==> config.mk <==
export PLATFORM = ihp-sg13g2
export DESIGN_NAME = temp_buf_reader
export DESIGN_NICKNAME = d
export VERILOG_FILES = /design/src/rtl/temp_buf_reader.sv
export SDC_FILE = /design/constraint.sdc
export NUM_CORES = 1
export LEC_CHECK = 0
export ABC_AREA = 1
export ABC_CLOCK_PERIOD_IN_PS = 1170
export BUFFER_PORTS_ARGS = -buffer_cell sg13g2_buf_2
export CAP_MARGIN = 20
export CORE_AREA = 20 20 267 270
export CTS_CLUSTER_SIZE = 6
export DETAILED_ROUTE_END_ITERATION = 8
export DIE_AREA = 0 0 287 290
export PLACE_DENSITY = 0.69
export SYNTH_ARGS = -nofsm -noshare
export SYNTH_HDL_FRONTEND = slang
export SYNTH_SLANG_ARGS = --single-unit
export TNS_END_PERCENT = 50
==> constraint.sdc <==
create_clock -name clk -period 1.17 [get_ports clk]
set_input_delay 0.234 -clock clk [delete_from_list [all_inputs] [get_ports clk]]
set_output_delay 0.234 -clock clk [all_outputs]
set_load 0.01 [all_outputs]
==> src/rtl/temp_buf_reader.sv <==
// Temp buffer read-back: fetches NUM_WORDS sequential words from the single-port
// temp RAM, absorbs its read latency and presents them packed MSB-first under valid/ready.
module temp_buf_reader #(
  parameter int unsigned DATA_WIDTH = 32,
  parameter int unsigned ADDR_WIDTH = 7,
  parameter int unsigned NUM_WORDS  = 10,
  parameter int unsigned RD_LATENCY = 1
) (
  input  logic                             clk,
  input  logic                             rst_n,
  input  logic                             rd_start,
  input  logic [ADDR_WIDTH-1:0]            rd_base_addr,
  output logic [ADDR_WIDTH-1:0]            buf_addr,
  output logic                             buf_en,
  input  logic [DATA_WIDTH-1:0]            buf_data,
  output logic [DATA_WIDTH*NUM_WORDS-1:0]  data_out,
  output logic                             out_valid,
  input  logic                             out_ready,
  output logic                             busy
);

  localparam int unsigned OUT_W = DATA_WIDTH * NUM_WORDS;
  localparam int unsigned IDX_W = (NUM_WORDS > 1) ? $clog2(NUM_WORDS) : 1;
  localparam logic [IDX_W-1:0] LAST_IDX = IDX_W'(NUM_WORDS - 1);

  typedef enum logic [1:0] {
    S_IDLE,
    S_FETCH,
    S_DRAIN,
    S_HOLD
  } state_e;

  state_e                              state_q, state_d;
  logic [ADDR_WIDTH-1:0]               buf_addr_q, buf_addr_d;
  logic                                buf_en_q, buf_en_d;
  logic [IDX_W-1:0]                    idx_q, idx_d;
  logic [OUT_W-1:0]                    data_out_q, data_out_d;
  logic                                out_valid_q, out_valid_d;
  logic                                busy_q, busy_d;
  logic [RD_LATENCY-1:0]               tag_vld_q, tag_vld_d;
  logic [RD_LATENCY-1:0][IDX_W-1:0]    tag_idx_q, tag_idx_d;
  logic                                cap_vld;
  logic [IDX_W-1:0]                    cap_idx;

  // Tail of the tag pipeline lines up with the RAM data for that strobe.
  assign cap_vld = tag_vld_q[RD_LATENCY-1];
  assign cap_idx = tag_idx_q[RD_LATENCY-1];

  always_comb begin
    state_d     = state_q;
    buf_addr_d  = buf_addr_q;
    buf_en_d    = 1'b0;
    idx_d       = idx_q;
    data_out_d  = data_out_q;
    out_valid_d = out_valid_q;
    busy_d      = busy_q;

    tag_vld_d[0] = buf_en_q;
    tag_idx_d[0] = idx_q;
    for (int unsigned i = 1; i < RD_LATENCY; i++) begin
      tag_vld_d[i] = tag_vld_q[i-1];
      tag_idx_d[i] = tag_idx_q[i-1];
    end

    // Slot 0 (base address) lands in the most-significant word.
    for (int unsigned s = 0; s < NUM_WORDS; s++) begin
      if (cap_vld && (cap_idx == IDX_W'(s))) begin
        data_out_d[(NUM_WORDS-1-s)*DATA_WIDTH +: DATA_WIDTH] = buf_data;
      end
    end

    unique case (state_q)
      S_IDLE: begin
        if (rd_start) begin
          state_d    = S_FETCH;
          buf_en_d   = 1'b1;
          buf_addr_d = rd_base_addr;
          idx_d      = '0;
          busy_d     = 1'b1;
        end
      end
      S_FETCH: begin
        if (idx_q == LAST_IDX) begin
          state_d = S_DRAIN;
        end else begin
          buf_en_d   = 1'b1;
          idx_d      = idx_q + 1'b1;
          buf_addr_d = buf_addr_q + 1'b1;
        end
      end
      S_DRAIN: begin
        if (cap_vld && (cap_idx == LAST_IDX)) begin
          state_d     = S_HOLD;
          out_valid_d = 1'b1;
        end
      end
      S_HOLD: begin
        if (out_ready) begin
          state_d     = S_IDLE;
          out_valid_d = 1'b0;
          busy_d      = 1'b0;
        end
      end
      default: state_d = S_IDLE;
    endcase
  end

  always_ff @(posedge clk) begin
    if (!rst_n) begin
      state_q     <= S_IDLE;
      buf_addr_q  <= '0;
      buf_en_q    <= 1'b0;
      idx_q       <= '0;
      data_out_q  <= '0;
      out_valid_q <= 1'b0;
      busy_q      <= 1'b0;
      tag_vld_q   <= '0;
      tag_idx_q   <= '0;
    end else begin
      state_q     <= state_d;
      buf_addr_q  <= buf_addr_d;
      buf_en_q    <= buf_en_d;
      idx_q       <= idx_d;
      data_out_q  <= data_out_d;
      out_valid_q <= out_valid_d;
      busy_q      <= busy_d;
      tag_vld_q   <= tag_vld_d;
      tag_idx_q   <= tag_idx_d;
    end
  end

  assign buf_addr  = buf_addr_q;
  assign buf_en    = buf_en_q;
  assign data_out  = data_out_q;
  assign out_valid = out_valid_q;
  assign busy      = busy_q;

endmodule

* After elaboration in Yosys (flattened, before gate mapping)
Cells that the tools add are included.
** Storage, ports and cells
- Register bits :: 341
- Input bits :: 43
- Output and inout port bits :: 330
- Logic and storage cells :: 76
** Operators by class
- $add $sub $neg :: 2
- Equality and inequality tests :: 18
- Mux-type cells :: 19
- Reductions and logical operators :: 19
** Operators with widths (count)
- 4-bit by 3-bit equality test with 1-bit output (second input constant) :: 4
- 7-bit two-way mux :: 2
- 7-bit case mux with 2 select lines :: 1
- 4-bit equality test (second input constant) :: 3
- 1-bit logical AND :: 10
- 2-bit inequality test (second input constant) :: 5
- 3-bit AND reduction :: 3
- 4-bit by 2-bit equality test with 1-bit output (second input constant) :: 2
- 2-bit two-way mux :: 4
- 4-bit two-way mux :: 2
- 2-bit case mux with 4 select lines :: 1
- 4-bit case mux with 2 select lines :: 1
- 7-bit by 1-bit adder with 7-bit output (second input constant) :: 1
- 1-bit case mux with 2 select lines :: 3
- 2-bit nonzero test :: 3
- 1-bit two-way mux :: 5
- 4-bit by 1-bit adder with 4-bit output (second input constant) :: 1
- 2-bit equality test (second input constant) :: 2
- 4-bit by 1-bit equality test with 1-bit output (second input constant) :: 1
- 4-bit logical NOT :: 1
- 4-bit AND reduction :: 1
- 2-bit by 1-bit equality test with 1-bit output (second input constant) :: 1
- 2-bit logical NOT :: 1

* Longest topological paths before layout
Gate-level depths: netlist of run 1.
- Word-level depth :: 4
- Depth in mapped cells :: 10

* Worst setup path before layout of run 1
OpenSTA, ideal clock, no wires.
- Path type :: reg2reg
- Start point :: register tag_idx_q, in the netlist cap_idx[3]
- End point :: register data_out_q[13], in the netlist data_out[13]
- Data arrival time :: 0.758 ns
- Required time :: 1.048 ns
- Slack :: 0.290 ns
- Stages on the path, launching flop included :: 8
- Buffers on the path :: 3
- Clock period less this slack :: 0.880 ns
- Cells stage by stage :: dfrbpq_1 nor2b_1 nand3_1 buf_4 buf_8 buf_8 o21ai_1 a21oi_1
** On the way
- Longest elaborated chain between the ends :: 2
** RTL lines
- start: declaration :: RTL line 41 : logic [RD_LATENCY-1:0][IDX_W-1:0] tag_idx_q, tag_idx_d;
- start signal: assignment :: RTL line 128 : tag_idx_q <= tag_idx_d;
- 4-bit equality test :: RTL line 67 : if (cap_vld && (cap_idx == IDX_W'(s))) begin
- 1-bit logical AND :: RTL line 67
- end signal: assignment :: RTL line 124 : data_out_q <= data_out_d;
- end: declaration :: RTL line 37 : logic [OUT_W-1:0] data_out_q, data_out_d;
Every way passes these cells.
A chain may end at the register's enable or synchronous reset.

* Worst setup path after layout of run 1
- Start point :: register tag_vld_q, in the netlist cap_vld
- End point :: register data_out_q[60], in the netlist data_out[60]
** On the way
- Longest elaborated chain between the ends :: 1
** RTL lines
- start: declaration :: RTL line 40 : logic [RD_LATENCY-1:0] tag_vld_q, tag_vld_d;
- start signal: assignment :: RTL line 127 : tag_vld_q <= tag_vld_d;
- 1-bit logical AND :: RTL line 67
Every way passes these cells.

==> metrics.cfg, run 1 <==
[clocking]
cts_sinks = 341
cts_buffers = 74
htreeDepth = 4
clk_path_buf_depth = 3
cts_tree = built
clk_latency_ns = 0.39
root_buffer = buf_8
path_clk_slew_ns = 0.02

[die]
rows = 65
tapCellCount = 0
die_h_microns = 290
start_util_pct = 44.6
die_area_sq_um = 83200
pin_count = 373
die_w_microns = 287
core_area_sq_um = 60600

[layout]
area_growth_pct = 37.3
num_antenna_cells = 0
layoutNonFillerInstCount = 2458
fill_cells = 3115
fin_nets = 2495
drive_above_1_share_pct = 23.4

[timing]
drv_fanout = 1
fmax_mhz = 905
max-slew-margin-rel_pct = 92.6
layout_min_cycle_time_ns = 1.11
period_share_pct = 94.5
setup_slack_ns = 0.0648
slew_viol_final = 0
hold_viol = 0
rsz0062_at_grt = true
setup_viol = 0
worst_slew_pin_slew_ns = 0.187
clock_skew_ns = 0.00992

[power_and_ir_drop]
netSwitchingPower_w = 0.00577
p_leak_nw = 1730
pwr-share-clk_pct = 42.9
power_per_cell_area_nw_per_um2 = 888
p_int_w = 0.0272
comb_power_share_pct = 6.4
switching_share_pct = 17.5
irDropWorstVdd_mv = 13.8
power_frac_seq_pct = 50.6

[global_routing]
grt_use_total_pct = 10.6
grt_max_degree = 17
grt_antenna_before_repair = 0
grt_pass1_vias = 13100
grt_pass1_wl_microns = 100000
grt_overflow = 0

[drt]
postRouteAntennaNets = 0
drc = 0
drt_wl_total_microns = 69300
metal4_length_microns = 1790
drtIter0Drc = 720
viasPerCell = 5.27
first_pass_iters = 5
wl_metal3_microns = 30800
wl_metal2_microns = 36700
vias = 13000
wl_per_cell_microns = 28.2

[placed_design]
port_buffers = 372
post-place-ws_ns = 0.00702
routabilityCongestion = 0.577
dp_cells = 2371
dp_hpwl_microns = 54400

[critical_path]
r2r-start = cap_vld
worst_r2r_endpoint = data_out[60]
critPathLaunchType = flip-flop
r2r_cells = 8
crit_type = flip-flop to flip-flop
cp-end-kind = flip-flop
worstPathArrival_ns = 1.37
crit_fanout = 8
reg2reg_setup_slack_ns = 0.06
crit_required_ns = 1.43

[logic_synthesis]
synth_area_sq_um = 27000
synth-seq-cells = 341
yosysSeqAreaShare_pct = 61.8
synthDistinctLibCells = 26
syn_area_per_cell_sq_um = 17.2
synthCells = 1576
yosysWarnings = 1

[outcome]
outcome = finished with violations
violations = max-fanout violations

[hold_path]
worstHoldStart = rd_base_addr[3]
hold_class = primary input to flip-flop
min_to = buf_addr[3]
min_path_cells = 3

[run]
maxCapViolations = 0

-- power by group through the flow --
stage / Sequential (W) / Combinational [W] / Clock [W]
final: 0.0167 / 0.00213 / 0.0141
after global routing: 0.0167 / 0.00238 / 0.0147
after CTS: 0.0167 / 0.00211 / 0.0142
after detailed placement: 0.0168 / 0.00209 / 0
after global placement: 0.0168 / 0.00205 / 0
after floorplan: 0.0168 / 0.00134 / 0
-- worst max path at each step --
stage	slack (ns)	end	from
6_report	0.06	data_out[60]	cap_vld
5_1_grt	-0.02	data_out[272]	cap_idx[3]
4_1_cts	0.004	data_out[40]	cap_idx[0]
3_5_place_dp	0.007	data_out[67]	cap_idx[0]
3_3_place_gp	0.05	data_out[72]	cap_idx[0]
2_1_floorplan	0.29	data_out[13]	cap_idx[3]
-- logic make-up after synthesis --
| kind of cell | synth area share [%] |
|---|---|
| AO/OA/AOI/OAI | 22.3 |
| flip-flops | 61.8 |
| buffers and inverters | 13.0 |
| XOR/XNOR | 0.0537 |
| AND/OR/NAND/NOR | 2.83 |
| other | 0.0268 |
-- through the flow --
stage	power [W]	utilization, %	hold slack [ns]	TNS, ns	area [sq um]
after floorplan	0.0181	-	0.272	0	29500
after global placement	0.0188	55.0	0.274	0	33300
after detailed placement	0.0189	55.0	0.277	0	33300
after CTS	0.0330	61.1	0.00384	0	37000
after global routing	0.0338	61.2	0.0108	-0.0444	37100
final	0.0330	61.2	0.0343	0	37100
-- metal layers --
metal   vias up  track usage [%]  share of wire, %
Metal4        0            0.363               2.6
Metal1     6758                -                 -
Metal3      241             16.9                44
Metal2     5963             25.9                53
Metal5        -                0                 0
-- area by class of cell --
class                   count  area [sq um]  share of cell area, %
clock buffers              81          3650                   9.84
clock inverters             1          5.44                 0.0147
inverters                 340          1860                   5.02
multi-input cells         750          6820                   18.4
flip-flops and latches    341         16700                   45.0
tie cells                 341          2470                   6.67
repair buffers            604          5580                   15.0
-- what timing repair did --
item / CTS / global route
setup buffers: 0 / 3
resized for setup: 1 / 12
pin swaps: 0 / 5
endpoints found under the hold margin: 2 / 0
endpoints found under the setup margin: 1 / 58
hold buffers: 2 / 0
-- flip-flops by register name, indices dropped and copies added, names as in the netlist --
register and cells:
buf_en 1, state_q 2, busy 1, cap_vld 1, idx_q 4, out_valid 1, data_out 320, cap_idx 4
buf_addr 7
-- layout by cell type (no fill, tap or decap), drive strengths merged --
master / n
a21oi: 334
and2: 1
and3: 1
buf: 683
dfrbpq: 341
dlygate4sd3: 2
inv: 341
nand2: 44
nand2b: 8
nand3: 9
nand4: 1
nor2: 9
nor2b: 5
nor3: 7
o21ai: 330
tiehi: 341
xnor2: 1
-- cells in the mapped netlist, drive strengths merged --
cell type	number	area, sq um
buf	144	1660
and2	1	9.07
nor3	7	92.5
nand2	44	345
and3	1	12.7
nand2b	8	83.5
o21ai	330	2990
nand3	9	81.6
nor2	9	72.6
nand4	1	10.9
dfrbpq	341	16700
xnor2	1	14.5
tiehi	1	7.26
a21oi	334	3030
nor2b	5	56.2
inv	340	1860
-- critical path, cell delays in order (launching register included) --
cell and delay (ns):
dfrbpq_1 0.19, inv_2 0.05, nor3_2 0.14, nand2_2 0.09, buf_4 0.09, buf_4 0.08, buf_1 0.14, buf_1 0.12
a21oi_1 0.08
Note: power is estimated with default switching activity, not from simulation.
==> run 2, diff against run 1 <==
Settings changed: CELL_PAD_IN_SITES_DETAIL_PLACEMENT set to 0, CELL_PAD_IN_SITES_GLOBAL_PLACEMENT set to 1, CORE_AREA 20 20 267 270 to 20 20 272 275, CTS_CLUSTER_DIAMETER set to 80, DIE_AREA 0 0 287 290 to 0 0 292 295, PLACE_DENSITY 0.69 to unset, PLACE_DENSITY_LB_ADDON set to 0.1.
==> run 2 against run 1 <==
Effect of this change: power about the same; first-iteration DRC count decreased by 23%; the flow still finishes with violations (max-fanout violations); highest routed layer unchanged; critical path type unchanged; die area increased by 3.5%; register-to-register slack got worse by 0.03 ns; largest power group unchanged; setup slack got worse by 0.026 ns; critical path depth decreased by 1.
==> metrics.cfg, run 2 (synthesized netlist as in run 1, its figures left out) <==
[outcome]
outcome = finished with violations
violations = max-fanout violations

[critical_path]
cp_num_buf_inv = 4  ; -1
critPathLaunchType = flip-flop
slowest_delay_ns = 0.24  ; +0.05 ns
crit_slowest_cell = dfrbpq_1
crit_type = flip-flop to flip-flop
crit_required_ns = 1.42  ; about the same
worstPathCellList = and3_1, nand2_2, buf_4, buf_1, buf_2, buf_1, a21oi_1
critPathTopFamily = buffers and inverters
worstPathArrival_ns = 1.39  ; +0.02 ns
crit_fanout = 8  ; unchanged
cp_common_cell = buf_1
cp-end-kind = flip-flop

[clocking]
cts_tree = built
clk_path_buf_depth = 3  ; unchanged
cts_sinks = 341  ; unchanged
path_clk_slew_ns = 0.02  ; about the same
clk_latency_ns = 0.39  ; about the same
htreeDepth = 4  ; unchanged
cts_buffers = 74  ; unchanged
root_buffer = buf_8

[timing]
drv_fanout = 1  ; unchanged
max-slew-margin-rel_pct = 91.5  ; -1.0 points
setup_viol = 0  ; unchanged
fin_tns_setup_ns = 0  ; unchanged
setup_slack_ns = 0.0386  ; -0.0262 ns
layout_min_cycle_time_ns = 1.13  ; +0.0262 ns
fmax_mhz = 884  ; -2.3%
clock_skew_ns = 0.00805  ; -0.00186 ns
slew_viol_final = 0  ; unchanged
period_share_pct = 96.7  ; +2.2 points
hold_viol = 0  ; unchanged
rsz0062_at_grt = true
worst_slew_pin_slew_ns = 0.213  ; +0.0261 ns

[layout]
post-route-util_pct = 59.5  ; -1.7 points
fin_nets = 2511  ; +0.64%
final_common_cell = buf_2
drive_above_1_share_pct = 23.4  ; +0.051 points
final_cell_mix = 426 x buf_2, 341 x dfrbpq_1, 341 x tiehi
largest_register_ffs = 320  ; unchanged
area_growth_pct = 38.1
num_antenna_cells = 0  ; unchanged
layoutNonFillerInstCount = 2474  ; +0.65%

[power_and_ir_drop]
irDropWorstVdd_mv = 15.3  ; +11%
power_per_cell_area_nw_per_um2 = 883  ; -0.59%
p_leak_nw = 1830  ; +5.9%

[die]
pin_count = 373  ; unchanged
die_area_sq_um = 86100  ; +3.5%
core_area_sq_um = 62700  ; +3.5%
die_h_microns = 295  ; +1.7%
tapCellCount = 0  ; unchanged
rows = 66  ; +1.5%
start_util_pct = 43.1  ; -1.5 points
die_w_microns = 292  ; +1.7%

[placed_design]
dp_hpwl_microns = 53400  ; -1.8%
post-place-ws_ns = -0.0507  ; -0.0577 ns
dp_cells = 2387  ; +0.67%
routabilityCongestion = 0.563  ; -2.3%
port_buffers = 372  ; unchanged

[drt]
viasPerCell = 5.10  ; -3.2%
drt_wl_total_microns = 67300  ; -2.9%
drc = 0  ; unchanged
vias = 12600  ; -2.6%
drtIter0Drc = 558  ; -23%
first_pass_iters = 5  ; unchanged
postRouteAntennaNets = 0  ; unchanged
wl_per_cell_microns = 27.2  ; -3.5%

[run]
maxCapViolations = 0  ; unchanged

[global_routing]
grt_max_degree = 17  ; unchanged
grt_antenna_before_repair = 0  ; unchanged
grt_use_total_pct = 9.94  ; -0.65 points
grt_pass1_wl_microns = 96500  ; -3.7%
grt_overflow = 0  ; unchanged
grt_pass1_vias = 12800  ; -2.3%

[hold_path]
hold_class = primary input to flip-flop

## run 2: cell types whose count changed in the layout (fill, tap and decap cells not counted), moves of 2 or more
cell,previous run,this run
buf_2,429,426
buf_1,138,145
buf_8,17,22
dfrbpq_1,339,341
dfrbpq_2,2,0
buf_4,19,25
## run 2: what timing repair did
item                                    CTS  global route
pin swaps                                 0             1
endpoints found under the setup margin    4            61
gates cloned                              0             0
hold buffers                              2             1
gates resized for setup                   2            13
endpoints found under the hold margin     2             1
setup buffers                             0             2
## run 2: power breakdown
group	internal (W)	total, W	switching [W]
registers	0.0164	0.0167	0.000256
logic	0.000815	0.00216	0.00134
clock network	0.00997	0.0141	0.00415
total	0.0272	0.0330	0.00575
## run 2: area by class of cell
class | instances | area [sq um]
fill | 3367 | 25400
sequential | 341 | 16700
multi-input combinational | 750 | 6820
timing repair buffer | 620 | 5820
clock buffer | 81 | 3650
tie | 341 | 2470
inverter | 340 | 1860
clock inverter | 1 | 5.44
## run 2: path summary, 6_finish.rpt
kind / startpoint / end / slack [ns] / depth (start not counted)
worst max-delay path: cap_idx[0] / data_out[75] / 0.04 / 7
worst min-delay path: rd_base_addr[2] / buf_addr[2] / 0.06 / 3
worst max register to register: cap_idx[0] / data_out[75] / 0.04 / 7
worst min register to register: data_out[48] / data_out[48] / 0.28 / 2
## run 2: metrics by stage
stage          cell area, sq um  hold WS (ns)  power (W)
4_1_cts                   37300      0.000208     0.0331
6_report                  37300        0.0624     0.0330
5_1_grt                   37300        0.0287     0.0339
3_3_place_gp              33500         0.273     0.0190
2_1_floorplan             29500         0.272     0.0181
3_5_place_dp              33600         0.277     0.0190
## run 2: metal layers
metal	global-route usage [%]	up-vias	part of all wire, %	wire length [microns]
Metal1	-	6791	-	-
Metal2	24.2	5700	52	35300
Metal3	16.3	135	46	30800
Metal4	0.0405	0	1.8	1200
Metal5	0	-	0	0
## run 2: worst register-to-register path: cells and delay by family (launching register included)
family                 cells  stage delay [ns]
buffers and inverters      4             0.41
and+or+nand+nor            2             0.27
DFF                        1             0.24
AOI/OAI and AO/OA          1             0.08
==> run 3, diff against run 2 <==
Settings changed: CAP_MARGIN 20 to unset, CORE_AREA 20 20 272 275 to 20 20 299 302, DIE_AREA 0 0 292 295 to 0 0 319 322, REMOVE_ABC_BUFFERS set to 1.
==> run 3 against run 2 <==
Effect of this change: cell count is 0.73% lower; clock skew down 0.0020 ns; register-to-register slack better by 0.07 ns; worst hold slack better by 0.041 ns; core utilization decreased by 11 points; the flow still finishes with violations (max-fanout violations); setup slack better by 0.074 ns.
==> metrics.cfg, run 3 (synthesized netlist as in run 1, its figures left out) <==
[drt]
viasPerCell = 5.05  ; -1.1%
drtIter0Drc = 421  ; -25%
metal4_length_microns = 813  ; -32%
drt_wl_total_microns = 69800  ; +3.7%
vias = 12400  ; -1.8%
wl_metal2_microns = 36800  ; +4.1%
wl_per_cell_microns = 28.4  ; +4.4%
top_layer_used = Metal4
wl_metal3_microns = 32200  ; +4.6%
drc = 0  ; unchanged
first_pass_iters = 6  ; +1
postRouteAntennaNets = 0  ; unchanged

[timing]
period_share_pct = 90.3  ; -6.4 points
max-slew-margin-rel_pct = 91.2  ; -0.36 points
drv_fanout = 1  ; unchanged
hold_viol = 0  ; unchanged
layout_min_cycle_time_ns = 1.06  ; -0.0744 ns
fmax_mhz = 946  ; +7.0%
rsz0062_at_grt = false
setup_viol = 0  ; unchanged
setup_slack_ns = 0.113  ; +0.0744 ns
slew_viol_final = 0  ; unchanged
clock_skew_ns = 0.00608  ; -0.00197 ns
worst_slew_pin_slew_ns = 0.222  ; +0.00899 ns

[clocking]
cts_buffers = 74  ; unchanged
root_buffer = buf_16
clk_latency_ns = 0.31  ; -0.08 ns
path_clk_slew_ns = 0.02  ; about the same
cts_tree = built
cts_sinks = 341  ; unchanged
clk_path_buf_depth = 3  ; unchanged
htreeDepth = 4  ; unchanged

[placed_design]
routabilityCongestion = 0.556  ; -1.3%
post-place-ws_ns = 0.0668  ; +0.117 ns
dpl_cell_area_sq_um = 33400  ; -0.44%
port_buffers = 372  ; unchanged
dp_hpwl_microns = 55200  ; +3.4%

[critical_path]
crit_fanout = 8  ; unchanged
reg2reg_setup_slack_ns = 0.11  ; +0.07 ns
worstPathArrival_ns = 1.24  ; -0.15 ns
worstPathCellList = nor2b_2, nand3_1, buf_4, buf_1, o21ai_1, a21oi_1
crit_required_ns = 1.36  ; -0.06 ns
slowest_delay_ns = 0.19  ; -0.05 ns
r2r-start = cap_idx[2]
r2r_cells = 6  ; -1
crit_type = flip-flop to flip-flop
cp-end-kind = flip-flop
critPathLaunchType = flip-flop
worst_r2r_endpoint = data_out[131]
crit_slowest_cell = dfrbpq_1

[die]
start_util_pct = 35.2  ; -7.9 points
die_area_sq_um = 103000  ; +19%
pin_count = 373  ; unchanged
rows = 73  ; +11%
die_w_microns = 319  ; +9.2%
core_area_sq_um = 76800  ; +22%
tapCellCount = 0  ; unchanged
die_h_microns = 322  ; +9.2%

[global_routing]
grt_overflow = 0  ; unchanged
grt_pass1_vias = 13000  ; +1.3%
grt_use_total_pct = 8.73  ; -1.2 points
grt_pass1_wl_microns = 101000  ; +4.4%
grt_max_degree = 17  ; unchanged
grt_antenna_before_repair = 0  ; unchanged

[power_and_ir_drop]
irDropWorstVdd_mv = 15.7  ; +2.0%
pwr-share-clk_pct = 43.1  ; +0.3 points
power_per_cell_area_nw_per_um2 = 889  ; +0.66%
p_int_w = 0.0273  ; +0.12%
switching_share_pct = 17.4  ; -0.020 points
netSwitchingPower_w = 0.00575  ; about the same
p_leak_nw = 2700  ; +47%
power.total_w = 0.0330  ; +0.10%
power_frac_seq_pct = 50.7  ; about the same
comb_power_share_pct = 6.3  ; -0.2 points

[hold_path]
hold_class = primary input to flip-flop
min_to = buf_addr[3]
worstHoldStart = rd_base_addr[3]
min_path_cells = 3  ; unchanged

[layout]
fill_cells = 4619  ; +37%
largest_register_ffs = 320  ; unchanged
final_area_sq_um = 37100  ; -0.55%
num_antenna_cells = 0  ; unchanged
area_growth_pct = 37.4
fin_nets = 2493  ; -0.72%
final_common_cell = buf_2
final_cell_mix = 428 x buf_2, 341 x tiehi, 340 x dfrbpq_1
drive_above_1_share_pct = 23.4  ; -0.032 points

[outcome]
outcome = finished with violations
violations = max-fanout violations

[run]
maxCapViolations = 0  ; unchanged

## run 3: cell types whose count changed in the layout (fill, tap and decap cells not counted), sizes merged
cell         previous run  this run
buf                   698       683
dlygate4sd3             3         0
## run 3: worst max-delay path by stage
stage,from,to,slack (ns),cells after the start
6_report,cap_idx[2],data_out[131],0.11,6
5_1_grt,cap_idx[3],data_out[19],0.009,7
4_1_cts,cap_idx[0],data_out[71],0.08,6
3_5_place_dp,cap_idx[0],data_out[67],0.07,6
3_3_place_gp,cap_idx[0],data_out[34],0.08,6
2_1_floorplan,cap_idx[3],data_out[0],-0.96,4
## run 3: metrics by stage
stage	setup TNS, ns	hold slack [ns]	util (%)	std cells
6_report	0	0.103	48.3	2456
5_1_grt	0	0.0728	48.3	2456
4_1_cts	0	0.0597	48.3	2455
3_5_place_dp	0	0.277	43.5	2373
3_3_place_gp	0	0.274	43.5	2373
2_1_floorplan	-200.35	0.271	-	1772
## run 3: critical path: cells and delay by family (launching register included)
| kind | cells | cell delay, ns |
|---|---|---|
| buf+inv | 2 | 0.30 |
| compound gates | 2 | 0.17 |
| simple gates | 2 | 0.28 |
| flops | 1 | 0.19 |
## run 3: layout make-up
class	instances	area, sq um	area share, %
flip-flops and latches	341	16700	45.0
multi-input cells	750	6800	18.3
clock inverters	1	5.44	0.0147
tie cells	341	2470	6.66
repair buffers	602	5610	15.1
inverters	340	1860	5.01
clock buffers	81	3670	9.89
## run 3: power by group through the flow
stage	clock [W]	combinational (W)	sequential (W)
after floorplan	0	0.000976	0.0168
after global placement	0	0.00207	0.0168
after detailed placement	0	0.00209	0.0168
after CTS	0.0144	0.00210	0.0167
after global routing	0.0148	0.00235	0.0168
final	0.0142	0.00208	0.0167
## run 3: layer usage
| layer | up-vias | GRT usage, % |
|---|---|---|
| Metal4 | 0 | 0 |
| Metal2 | 5558 | 21.1 |
| Metal3 | 82 | 14.5 |
| Metal5 | - | 0 |
| Metal1 | 6755 | - |
## run 3: repair_timing
action	in CTS	in global routing
hold buffers	0	0
gates resized for setup	0	9
setup buffers	0	1
endpoints found under the setup margin	0	23
